==> src/rtl/crossbar_pkg.sv <==
// Shared types for the crossbar route-table controller: FSM state encoding and
// the route-table entry layout used by both the shadow and the active table.
package crossbar_pkg;

    typedef enum logic [1:0] {
        ST_IDLE  = 2'd0,
        ST_CHECK = 2'd1,
        ST_APPLY = 2'd2
    } state_t;

    // Entries carry a fixed-width source index so the struct can live here;
    // this bounds the design at 256 inputs.
    localparam int ROUTE_SRC_W = 8;

    typedef struct packed {
        logic [ROUTE_SRC_W-1:0] src;
        logic                   en;
    } route_entry_t;

    function automatic route_entry_t reset_entry(input int j, input int n_in);
        route_entry_t e;
        e.src = ROUTE_SRC_W'(j % n_in);
        e.en  = 1'b0;
        return e;
    endfunction

endpackage

==> src/rtl/crossbar_route_ctrl_route_decoder.sv <==
// Index-to-one-hot decoder for one crossbar output; a disabled entry or an index
// beyond the input count decodes to all zeros.
module route_decoder
    import crossbar_pkg::*;
#(
    parameter int N_IN = 8
) (
    input  route_entry_t    i_entry,
    output logic [N_IN-1:0] o_onehot
);

    always_comb begin
        o_onehot = '0;
        for (int i = 0; i < N_IN; i++) begin
            o_onehot[i] = i_entry.en && (i_entry.src == ROUTE_SRC_W'(i));
        end
    end

endmodule

==> src/rtl/crossbar_route_ctrl.sv <==
// Double-buffered crossbar route table: entries are written to a shadow table, a
// commit scans it for input collisions and then copies it atomically to the active table.
//
// Handshake: a shadow write is accepted on a rising edge where cfg_valid && cfg_ready;
// cfg_ready is high only while the FSM is idle, so the table cannot change under a scan.
module crossbar_route_ctrl
    import crossbar_pkg::*;
#(
    parameter int N_IN            = 8,
    parameter int N_OUT           = 8,
    parameter int ALLOW_MULTICAST = 0,
    parameter int SRC_BITS        = $clog2(N_IN),
    parameter int DST_BITS        = $clog2(N_OUT)
) (
    input  logic                clk,
    input  logic                rst_n,
    input  logic                cfg_valid,
    output logic                cfg_ready,
    input  logic [DST_BITS-1:0] cfg_dst,
    input  logic [SRC_BITS-1:0] cfg_src,
    input  logic                cfg_en,
    output logic                cfg_err,
    input  logic                commit_req,
    output logic                busy,
    output logic                commit_done,
    output logic                commit_err,
    output logic [DST_BITS-1:0] collide_dst,
    output logic [N_OUT-1:0]    out_en,
    output logic [N_IN-1:0]     select_SE [N_OUT],
    output state_t              dbg_state
);

    localparam int                  CLAIM_W   = 1 << SRC_BITS;
    localparam logic [DST_BITS-1:0] LAST_DST  = DST_BITS'(N_OUT - 1);
    localparam logic [DST_BITS:0]   DST_LIMIT = (DST_BITS + 1)'(N_OUT);
    localparam logic [SRC_BITS:0]   SRC_LIMIT = (SRC_BITS + 1)'(N_IN);

    state_t              r_state, w_state_next;
    logic [DST_BITS-1:0] r_k, w_k_next;
    logic [CLAIM_W-1:0]  r_claimed, w_claimed_next;
    route_entry_t        r_shadow [N_OUT];
    route_entry_t        r_active [N_OUT];
    route_entry_t        w_dec_in [N_OUT];
    route_entry_t        w_cur;
    logic [SRC_BITS-1:0] w_cur_src;
    logic [N_IN-1:0]     r_select  [N_OUT];
    logic [N_IN-1:0]     w_dec_sel [N_OUT];
    logic                w_cfg_fire, w_cfg_bad, w_collide;
    logic                r_cfg_err, r_commit_done, r_commit_err;
    logic [DST_BITS-1:0] r_collide_dst;

    assign w_cfg_fire = cfg_valid && (r_state == ST_IDLE);
    assign w_cfg_bad  = ({1'b0, cfg_dst} >= DST_LIMIT) || ({1'b0, cfg_src} >= SRC_LIMIT);
    assign w_cur      = r_shadow[r_k];
    assign w_cur_src  = w_cur.src[SRC_BITS-1:0];

    always_comb begin
        w_state_next   = r_state;
        w_k_next       = r_k;
        w_claimed_next = r_claimed;
        w_collide      = 1'b0;
        case (r_state)
            ST_IDLE: begin
                if (commit_req) begin
                    w_state_next   = ST_CHECK;
                    w_k_next       = '0;
                    w_claimed_next = '0;
                end
            end
            ST_CHECK: begin
                if (ALLOW_MULTICAST != 0) begin
                    w_state_next = ST_APPLY;
                end else if (w_cur.en && r_claimed[w_cur_src]) begin
                    w_state_next = ST_IDLE;
                    w_collide    = 1'b1;
                end else begin
                    w_claimed_next[w_cur_src] = r_claimed[w_cur_src] | w_cur.en;
                    if (r_k == LAST_DST) begin
                        w_state_next = ST_APPLY;
                    end else begin
                        w_k_next = r_k + 1'b1;
                    end
                end
            end
            ST_APPLY: w_state_next = ST_IDLE;
            default:  w_state_next = ST_IDLE;
        endcase
    end

    // During APPLY the decoders look at the shadow entries so the select registers
    // change on the same edge that copies shadow into active; otherwise they re-decode active.
    always_comb begin
        for (int j = 0; j < N_OUT; j++) begin
            w_dec_in[j] = (r_state == ST_APPLY) ? r_shadow[j] : r_active[j];
        end
    end

    for (genvar j = 0; j < N_OUT; j++) begin : g_dec
        route_decoder #(.N_IN(N_IN)) u_dec (
            .i_entry  (w_dec_in[j]),
            .o_onehot (w_dec_sel[j])
        );
        assign out_en[j] = r_active[j].en;
    end

    always_ff @(posedge clk or negedge rst_n) begin
        if (!rst_n) begin
            r_state       <= ST_IDLE;
            r_k           <= '0;
            r_claimed     <= '0;
            r_cfg_err     <= 1'b0;
            r_commit_done <= 1'b0;
            r_commit_err  <= 1'b0;
            r_collide_dst <= '0;
        end else begin
            r_state       <= w_state_next;
            r_k           <= w_k_next;
            r_claimed     <= w_claimed_next;
            r_cfg_err     <= w_cfg_fire && w_cfg_bad;
            r_commit_done <= (r_state == ST_APPLY);
            r_commit_err  <= w_collide;
            if (w_collide) begin
                r_collide_dst <= r_k;
            end
        end
    end

    always_ff @(posedge clk or negedge rst_n) begin
        if (!rst_n) begin
            for (int j = 0; j < N_OUT; j++) begin
                r_shadow[j] <= reset_entry(j, N_IN);
                r_active[j] <= reset_entry(j, N_IN);
                r_select[j] <= '0;
            end
        end else begin
            if (w_cfg_fire && !w_cfg_bad) begin
                r_shadow[cfg_dst] <= '{src: ROUTE_SRC_W'(cfg_src), en: cfg_en};
            end
            if (r_state == ST_APPLY) begin
                r_active <= r_shadow;
            end
            for (int j = 0; j < N_OUT; j++) begin
                r_select[j] <= w_dec_sel[j];
            end
        end
    end

    assign cfg_ready   = (r_state == ST_IDLE);
    assign busy        = (r_state != ST_IDLE);
    assign cfg_err     = r_cfg_err;
    assign commit_done = r_commit_done;
    assign commit_err  = r_commit_err;
    assign collide_dst = r_collide_dst;
    assign select_SE   = r_select;
    assign dbg_state   = r_state;

endmodule

==> config.mk <==
export PLATFORM = ihp-sg13g2
export DESIGN_NAME = crossbar_route_ctrl
export DESIGN_NICKNAME = d
export VERILOG_FILES = /design/src/rtl/crossbar_pkg.sv /design/src/rtl/crossbar_route_ctrl_route_decoder.sv /design/src/rtl/crossbar_route_ctrl.sv
export SDC_FILE = /design/constraint.sdc
export NUM_CORES = 1
export LEC_CHECK = 0
export ABC_AREA = 1
export BUFFER_PORTS_ARGS = -buffer_cell sg13g2_buf_4
export CORE_MARGIN = 22
export CORE_UTILIZATION = 35
export CTS_CLUSTER_SIZE = 8
export DETAILED_ROUTE_END_ITERATION = 10
export HOLD_SLACK_MARGIN = 0.12
export PLACE_DENSITY_LB_ADDON = 0.3
export SLEW_MARGIN = 0
export SYNTH_ARGS = -nofsm -noshare
export SYNTH_HDL_FRONTEND = slang
export SYNTH_SLANG_ARGS = --single-unit
==> constraint.sdc <==
create_clock -name clk -period 2.8 [get_ports clk]
set_clock_uncertainty 0.2 [all_clocks]
set_input_delay 0 -clock clk [delete_from_list [all_inputs] [get_ports clk]]
set_output_delay 0 -clock clk [all_outputs]
set_load 0.03 [all_outputs]
==> impl_metrics.tcl, run 1 <==
set metrics [dict create \
    nets 866 \
    clkPwrFrac_pct 29.5 \
    synthCells 648 \
    cts_buffers 49 \
    wl_per_cell_um 24.6 \
    start_kind "flop" \
    synth_seq_area_share_pct 62.7 \
    synth_area_leaders "dfrbpq_1, nand2_1, nor2_1" \
    comb_power_share_pct 24.1 \
    n_antenna_cell 0 \
    die_w_um 225 \
    initial_core_util_pct 35.6 \
    ant_nets 0 \
    finalInstanceArea_mm2 0.0151 \
    drcViolationCount 0 \
    whs_path_depth 2 \
    p_per_area_mw_per_mm2 547 \
    setup_viol 0 \
    die_area_mm2 0.0504 \
    viasPerCell 5.44 \
    syn_to_final_growth_pct 32.1 \
    min_period_over_period_pct 84.0 \
    fin_hold_ws_ns 0.117 \
    path_max_fanout 8 \
    switching_share_pct 25.4 \
    rsz0062_at_grt "false" \
    power.switching_mw 2.09 \
    dpl.hpwl_mm 15.7 \
    gr-total-overflow 0 \
    tapCellCount 0 \
    synth.distinct_cells 26 \
    dpl_cell_area_mm2 0.0126 \
    slew_headroom_pct 84.4 \
    crit_path_end_kind "flop" \
    worstPathRequired_ns 2.85 \
    die_height_um 225 \
    setup_tns_ns 0 \
    grt_pass1_vias 4891 \
    port_buffers 91 \
    h-tree-depth 5 \
    finalHoldViolCount 0 \
    synth-seq-cells 146 \
    wl_mm 21.4 \
    io_pins 93 \
    globalplace.congestion 0.526 \
    cts_tree "done" \
    clk_latency_ns 0.37 \
    antenna_found_initial 0 \
    syn_avg_cell_area_um2 17.6 \
    arrival_ns 2.40 \
    grt_usage_pct 5.69 \
    firstDrtPassIters 4 \
    p_leak_nw 1180 \
    synth_area_mm2 0.0114 \
    synth_top_area_cell "dfrbpq_1" \
    cts_setup_buffers 0 \
    drive_above_1_share_pct 21.3 \
    vias 4714 \
    yosysMostFrequentCell "dfrbpq_1" \
    finalMaxSlewViolations 0 \
    rr_worst_depth 7 \
    yosysWarnings 1 \
    worstSetupPathType "reg2reg" \
    core_mm2 0.0321 \
    grt_pass1_wl_mm 33.1 \
    cts-root-buf "buf_8" \
    hold_class "reg2reg" \
    synth_flop_cell "dfrbpq_1" \
    fmaxAchievable_ghz 0.425 \
    period_needed_ns 2.35 \
    drt_iter0_drc 172 \
    clock-sinks 146 \
    max-clock-path-buffers 3 \
    worst_slew_pin_slew_ns 0.392 \
    violations "max-fanout violations" \
    synth_top_area_share_pct 62.7 \
    yosys-top-cells-count "dfrbpq_1, nand2_1, nor2_1, o21ai_1, inv_1" \
    rows 47 \
    cap_violations 0 \
    p_int_mw 6.15 \
    seq_power_share_pct 46.4 \
    path_clk_slew_ns 0.02 \
    grt_max_degree 17 \
    drv_fanout 1 \
    ir_drop_uv 8160 \
    syn-num-nets 659 \
    status "finished, violations left" \
    cts_resized 0 \
]
[power by group through the flow]
stage | clock network (mW) | registers, mW | logic [mW]
after global placement | 0 | 3.86 | 1.72
after floorplan | 0 | 3.87 | 1.27
after global routing | 2.57 | 3.87 | 2.20
final | 2.44 | 3.83 | 1.98
after CTS | 2.46 | 3.83 | 1.99
after detailed placement | 0 | 3.86 | 1.73
[flip-flops by register name, indices dropped and copies added, names as in the netlist]
register	flops
r_active	24
r_k	3
commit_done	1
dbg_state	2
r_shadow	32
r_claimed	8
select_SE	64
collide_dst	3
out_en	8
commit_err	1
[logic make-up (layout without fill, tap and decap cells)]
| group | Yosys count | after routing | synth area share, % |
|---|---|---|---|
| flops | 146 | 146 | 62.7 |
| other cells | 1 | 1 | 0.0636 |
| simple gates | 322 | 322 | 22.5 |
| buf+inv | 91 | 310 | 6.85 |
| compound gates | 83 | 83 | 7.15 |
| mux | 5 | 5 | 0.795 |
[metal layers]
layer	GRT usage, %	routed length (µm)	vias to the layer above
Metal1	-	-	2573
Metal2	14.1	11800	2097
Metal3	9.20	9410	42
Metal4	0	166	2
Metal5	0	5	-
[worst max-delay path, cell delays in order, from the launching register on]
cell and delay, ns:
dfrbpq_1 0.20, nor2_1 0.20, inv_1 0.11, nor2b_1 0.33, nand3_1 0.18, dlygate4sd3_1 0.52
o21ai_1 0.10, dlygate4sd3_1 0.38
[layout by cell type, fill, tap and decap left out]
| cell | netlist | layout |
|---|---|---|
| nor2_2 | 10 | 10 |
| dlygate4sd3_1 | 0 | 53 |
| nand4_1 | 1 | 1 |
| nor3_1 | 1 | 1 |
| inv_1 | 54 | 68 |
| nor2b_1 | 3 | 3 |
| inv_16 | 1 | 1 |
| buf_1 | 25 | 43 |
| and2_1 | 1 | 1 |
| a21o_1 | 11 | 11 |
| a22oi_1 | 1 | 1 |
| dfrbpq_1 | 146 | 146 |
| buf_8 | 2 | 33 |
| nor3_2 | 1 | 1 |
| tielo | 1 | 1 |
| nand3_1 | 32 | 32 |
| nand2_2 | 24 | 24 |
| mux2_1 | 5 | 5 |
| inv_2 | 3 | 3 |
| buf_16 | 4 | 16 |
| a21oi_1 | 11 | 11 |
| nand2_1 | 140 | 140 |
| buf_4 | 0 | 91 |
| nand2b_1 | 13 | 13 |
| nor2_1 | 96 | 96 |
| inv_4 | 2 | 2 |
| a21oi_2 | 4 | 4 |
| o21ai_1 | 56 | 56 |
[final cells by class]
type / count / area, µm²
clock inverter: 14 / 76.2
multi-input combinational: 410 / 3470
clock buffer: 49 / 1500
timing repair buffer: 187 / 2500
fill: 1855 / 17000
tie: 1 / 7.26
sequential: 146 / 7150
inverter: 60 / 372
[per-stage QoR]
stage | util, % | power (mW) | instances | setup slack (ns)
finish | 47.0 | 8.25 | 867 | 0.449
global route | 47.0 | 8.64 | 867 | 0.218
CTS | 47.0 | 8.29 | 867 | 0.420
detailed placement | 39.4 | 5.60 | 751 | 0.628
global placement | 39.4 | 5.58 | 751 | 0.668
floorplan | - | 5.14 | 648 | 1.15
[repair_timing]
item                       CTS  global route
setup endpoints to repair    0             0
hold endpoints to repair   112             0
hold buffers                53             0
[final timing paths]
path                               from  slack [ns]            to
max                        dbg_state[0]        0.45  r_shadow[48]
min                        r_shadow[30]        0.12  r_shadow[30]
max reg2reg                dbg_state[0]        0.45  r_shadow[48]
min reg2reg                r_shadow[30]        0.12  r_shadow[30]
max in group asynchronous         rst_n        1.60  r_claimed[5]
min in group asynchronous         rst_n        0.17  r_active[55]
(Power assumes the default switching activity.)
==> run 2, diff against run 1 <==
==> constraint.sdc (replaced) <==
create_clock -name clk -period 2.2 [get_ports clk]
set_clock_uncertainty 0.2 [all_clocks]
set_input_delay 0 -clock clk [delete_from_list [all_inputs] [get_ports clk]]
set_output_delay 0 -clock clk [all_outputs]
set_load 0.03 [all_outputs]
==> run 2 against run 1 <==
- the flow still finishes with violations (max-fanout violations)
- worst setup slack worse by 0.34 ns
- cell area rose by 0.26%
- utilization up 0.12 points
- non-clock buffer count rose by 8
- flip-flop and latch count stayed put
- critical path type unchanged
==> impl_metrics.tcl, run 2 (synthesized netlist as in run 1, its figures left out) <==
set metrics [dict create \
    status "finished, violations left" \
    violations "max-fanout violations" \
    start_kind "flop" \
    max-clock-path-buffers 3 \
    grt_pass1_vias 4930 \
    wl_per_cell_um 24.3 \
    h-tree-depth 5 \
    port_buffers 91 \
    finalMaxSlewViolations 0 \
    core_mm2 0.0321 \
    min_period_over_period_pct 95.1 \
    post-place-ws_ns 0.130 \
    p_per_area_mw_per_mm2 692 \
    final_common_cell "dfrbpq_1" \
    initial_core_util_pct 35.6 \
    path_max_fanout 8 \
    n_antenna_cell 0 \
    fill_cells 1859 \
    grt_usage_pct 5.63 \
    globalplace.congestion 0.525 \
    setup_tns_ns 0 \
    fmaxAchievable_ghz 0.478 \
    drv_fanout 1 \
    cts_tree "done" \
    finalHoldViolCount 0 \
    hold_class "reg2reg" \
    firstDrtPassIters 4 \
    cts-root-buf "buf_8" \
    arrival_ns 2.14 \
    cap_violations 0 \
    clock-sinks 146 \
    antenna_found_initial 0 \
    finalWorstSetupSlack_ns 0.108 \
    drt_iter0_drc 117 \
    wl_mm 21.3 \
    fin_util_pct 47.2 \
    crit_path_end_kind "flop" \
    path_clk_slew_ns 0.03 \
    period_needed_ns 2.09 \
    drcViolationCount 0 \
    drive_above_1_share_pct 21.7 \
    gr-total-overflow 0 \
    rows 47 \
    grt_pass1_wl_mm 32.8 \
    die_area_mm2 0.0504 \
    dpl.hpwl_mm 15.6 \
    p_leak_nw 1180 \
    clk_latency_ns 0.37 \
    ant_nets 0 \
    ir_drop_uv 9880 \
    largest_reg_flops 64 \
    tapCellCount 0 \
    die_height_um 225 \
    cts_buffers 49 \
    nets 874 \
    worstSetupPathType "reg2reg" \
    grt_max_degree 17 \
    vias 4703 \
    worst_slew_pin_slew_ns 0.389 \
    io_pins 93 \
    setup_viol 0 \
    rsz0062_at_grt "false" \
    slew_headroom_pct 84.5 \
    viasPerCell 5.37 \
    fin_hold_ws_ns 0.114 \
    worstPathRequired_ns 2.25 \
    final_cell_mix "dfrbpq_1, nand2_1, nor2_1" \
    syn_to_final_growth_pct 32.5 \
    die_w_um 225 \
]
-- run 2: changes by cell type in the layout (fill, tap and decap cells not counted) --
| cell | before | now |
|---|---|---|
| buf_1 | 43 | 50 |
| buf_2 | 0 | 4 |
| dlygate4sd3_1 | 53 | 50 |
| dfrbpq_1 | 146 | 145 |
| dfrbpq_2 | 0 | 1 |
-- run 2: area by class of cell --
cell class / instances / area (µm²) / area share, %
Clock buffer: 49 / 1500 / 9.95
Clock inverter: 14 / 76.2 / 0.504
Inverter: 60 / 372 / 2.46
Multi-Input combinational cell: 410 / 3470 / 23.0
Sequential cell: 146 / 7150 / 47.3
Tie cell: 1 / 7.26 / 0.0480
Timing Repair Buffer: 195 / 2540 / 16.8
-- run 2: per-stage QoR --
stage,std cells,power [mW],cell area [µm²]
final,875,10.5,15100
after global routing,875,11.0,15100
after CTS,872,10.5,15100
after detailed placement,759,7.14,12700
after global placement,759,7.12,12700
after floorplan,648,6.54,11400
-- run 2: layer usage --
layer	track usage, %	wire length, µm	vias to the layer above
Metal5	0	0	-
Metal4	0	219	0
Metal3	9.05	9350	32
Metal2	14.0	11700	2082
Metal1	-	-	2589
-- run 2: power by group --
part / switching, mW / internal, mW
Clock: 0.930 / 2.17
Combinational: 1.47 / 1.02
Sequential: 0.261 / 4.62
Total: 2.66 / 7.81
-- run 2: path summary, 6_finish.rpt --
kind,from,endpoint,slack [ns],cells after the start
worst max-delay path,dbg_state[0],r_shadow[2],0.11,6
worst min-delay path,r_shadow[63],r_shadow[63],0.11,2
worst max register to register,dbg_state[0],r_shadow[2],0.11,6
worst min register to register,r_shadow[63],r_shadow[63],0.11,2
max in group asynchronous,rst_n,r_shadow[12],1.12,5
min in group asynchronous,rst_n,select_SE[53],0.19,3
-- run 2: timing repair --
action	4_1_cts	5_1_grt
hold buffers	50	0
resized for setup	0	1
setup endpoints to repair	0	8
hold endpoints to repair	141	0
setup buffers	0	3
-- run 2: critical path, cell delays in order, from the launching register on --
cell	delay, ns
dfrbpq_1	0.20
nor2_1	0.18
inv_1	0.11
nor2b_1	0.33
nand3_1	0.41
o21ai_1	0.15
dlygate4sd3_1	0.40
==> run 3, diff against run 2 <==
--- a/config.mk
+++ b/config.mk
@@ -8,7 +8,7 @@
 export ABC_AREA = 1
 export BUFFER_PORTS_ARGS = -buffer_cell sg13g2_buf_4
 export CORE_MARGIN = 22
-export CORE_UTILIZATION = 35
+export CORE_UTILIZATION = 45
 export CTS_CLUSTER_SIZE = 8
 export DETAILED_ROUTE_END_ITERATION = 10
 export HOLD_SLACK_MARGIN = 0.12
==> run 3 against run 2 <==
- the flow still finishes with violations (max-fanout violations)
- power up 0.22%
- sequential share of layout area up 0.20 points
- critical endpoint is now r_claimed[0]
- count of clock-buffer cells in the layout unchanged
- register-to-register slack better by 0.08 ns
- die area down 18%
- non-clock buffer count down 9
==> impl_metrics.tcl, run 3 (synthesized netlist as in run 1, its figures left out) <==
set metrics [dict create \
    firstDrtPassIters 4 \
    die_height_um 203 \
    slew_headroom_pct 86.0 \
    drcViolationCount 0 \
    drive_above_1_share_pct 22.2 \
    whs_endpoint "r_shadow[12]" \
    antenna_found_initial 0 \
    finalWorstSetupSlack_ns 0.185 \
    start_kind "flop" \
    path_depth 19 \
    worstHoldStart "r_shadow[12]" \
    r2r-end "r_claimed[0]" \
    violations "max-fanout violations" \
    tapCellCount 0 \
    top_usage_layer "Metal2" \
    post-place-ws_ns 0.0753 \
    crit_buf_inv 3 \
    io_pins 93 \
    nets 865 \
    vias 4891 \
    cts_setup_buffers 0 \
    ir_drop_uv 8370 \
    cp_cell_sequence "buf_8 -> buf_1 -> nand2_1 -> nand3_1 -> nand2_2 -> a21oi_2 -> nand2_2 -> nor2_2 -> nand2_1 -> nand2_2 -> nor2_2 -> nand2_2 -> nand2_2 -> nand2_2 -> nand2_2 -> buf_2 -> nand2_1 -> nand2_1 -> nand2_1" \
    cts-root-buf "buf_8" \
    arrival_ns 2.07 \
    worstSetupPathType "reg2reg" \
    globalplace.congestion 0.536 \
    grt_pass1_vias 4959 \
    wl_per_cell_um 24.6 \
    ant_nets 0 \
    cp_common_cell "nand2_2" \
    setup_viol 0 \
    switching_share_pct 25.6 \
    clkPwrFrac_pct 29.6 \
    largest_reg_flops 64 \
    p_leak_nw 727 \
    min_period_over_period_pct 91.6 \
    finalHoldViolCount 0 \
    p_per_area_mw_per_mm2 697 \
    h-tree-depth 5 \
    syn_to_final_growth_pct 31.9 \
    cap_violations 0 \
    final_cell_mix "dfrbpq_1, nand2_1, nor2_1" \
    power.switching_mw 2.69 \
    status "finished, violations left" \
    max_stage_delay_ns 0.29 \
    dpl.hpwl_mm 15.6 \
    drv_fanout 1 \
    cts_buffers 49 \
    die_w_um 203 \
    die_area_mm2 0.0413 \
    path_delay_family "simple AND/OR/NAND/NOR gates" \
    whs_path_depth 2 \
    core_mm2 0.0246 \
    metal2_usage_pct 17.9 \
    final_common_cell "dfrbpq_1" \
    use_metal4_pct 0 \
    seq_power_share_pct 46.6 \
    fin_hold_ws_ns 0.115 \
    rr_startpoint "r_k[2]" \
    setup_tns_ns 0 \
    fill_cells 1231 \
    port_buffers 91 \
    path_max_fanout 8 \
    max-clock-path-buffers 3 \
    worst_setup_path_startpoint "r_k[2]" \
    viasPerCell 5.65 \
    rsz0062_at_grt "false" \
    gr-total-overflow 0 \
    path_clk_slew_ns 0.03 \
    worst_slew_pin_slew_ns 0.350 \
    finalMaxSlewViolations 0 \
    comb_power_share_pct 23.9 \
    period_needed_ns 2.02 \
    grt_max_degree 17 \
    grt.metal3_usage_pct 10.8 \
    rows 41 \
    cts_tree "done" \
    fmaxAchievable_ghz 0.496 \
    initial_core_util_pct 46.3 \
    hold_class "reg2reg" \
    worstPathRequired_ns 2.26 \
    p_int_mw 7.81 \
    drt_iter0_drc 214 \
    fin_util_pct 61.2 \
    clock-sinks 146 \
    grt_usage_pct 6.98 \
    ff2ff_setup_slack_ns 0.18 \
    n_antenna_cell 0 \
    grt_pass1_wl_mm 33.4 \
    crit_slowest_cell "dfrbpq_2" \
    rr_worst_depth 19 \
    clk_latency_ns 0.37 \
    crit_path_end_kind "flop" \
    wl_mm 21.3 \
]
==> run 3: worst max path at each step <==
| stage | slack [ns] | end |
|---|---|---|
| after floorplan | 0.55 | r_claimed[5] |
| after global placement | 0.15 | r_claimed[6] |
| after detailed placement | 0.08 | r_claimed[0] |
| after CTS | 0.05 | r_claimed[0] |
| after global routing | 0.03 | r_claimed[0] |
| final | 0.18 | r_claimed[0] |
==> run 3: worst reg2reg max path, stage delays in order (launching register included) <==
cell and delay (ns):
dfrbpq_2 0.29, buf_8 0.13, buf_1 0.13, nand2_1 0.08
nand3_1 0.07, nand2_2 0.08, a21oi_2 0.09, nand2_2 0.10
nor2_2 0.07, nand2_1 0.07, nand2_2 0.04, nor2_2 0.04
nand2_2 0.05, nand2_2 0.08, nand2_2 0.05, nand2_2 0.09
buf_2 0.14, nand2_1 0.05, nand2_1 0.05, nand2_1 0.03
==> run 3: layout make-up <==
type	count	area (µm²)	area share, %
clock inverter	14	76.2	0.506
tie	1	7.26	0.0482
multi-input combinational	410	3470	23.1
clock buffer	49	1500	9.99
timing repair buffer	186	2470	16.4
sequential	146	7150	47.5
inverter	60	372	2.47
==> run 3: through the flow <==
step	cell area (µm²)	power [mW]	cells
final	15100	10.5	866
after CTS	15100	10.5	866
after global placement	12700	7.07	755
after floorplan	11400	6.54	648
after detailed placement	12700	7.13	755
after global routing	15100	11.0	866
==> run 3: layer usage <==
metal,up-vias,wire length [µm]
Metal1,2582,-
Metal5,-,10
Metal3,73,9010
Metal2,2230,11900
Metal4,6,392
==> run 3: repair_timing <==
action                                 4_1_cts  5_1_grt
setup endpoints to repair                    0       11
endpoints found under the hold margin      115        0
gates resized for setup                      0        2
hold buffers                                48        0
==> run 3: power by group through the flow <==
| stage | clock, mW | sequential [mW] | combinational, mW |
|---|---|---|---|
| floorplan | 0 | 4.93 | 1.62 |
| global placement | 0 | 4.92 | 2.16 |
| detailed placement | 0 | 4.93 | 2.21 |
| CTS | 3.14 | 4.89 | 2.50 |
| global route | 3.27 | 4.94 | 2.77 |
| finish | 3.10 | 4.89 | 2.50 |
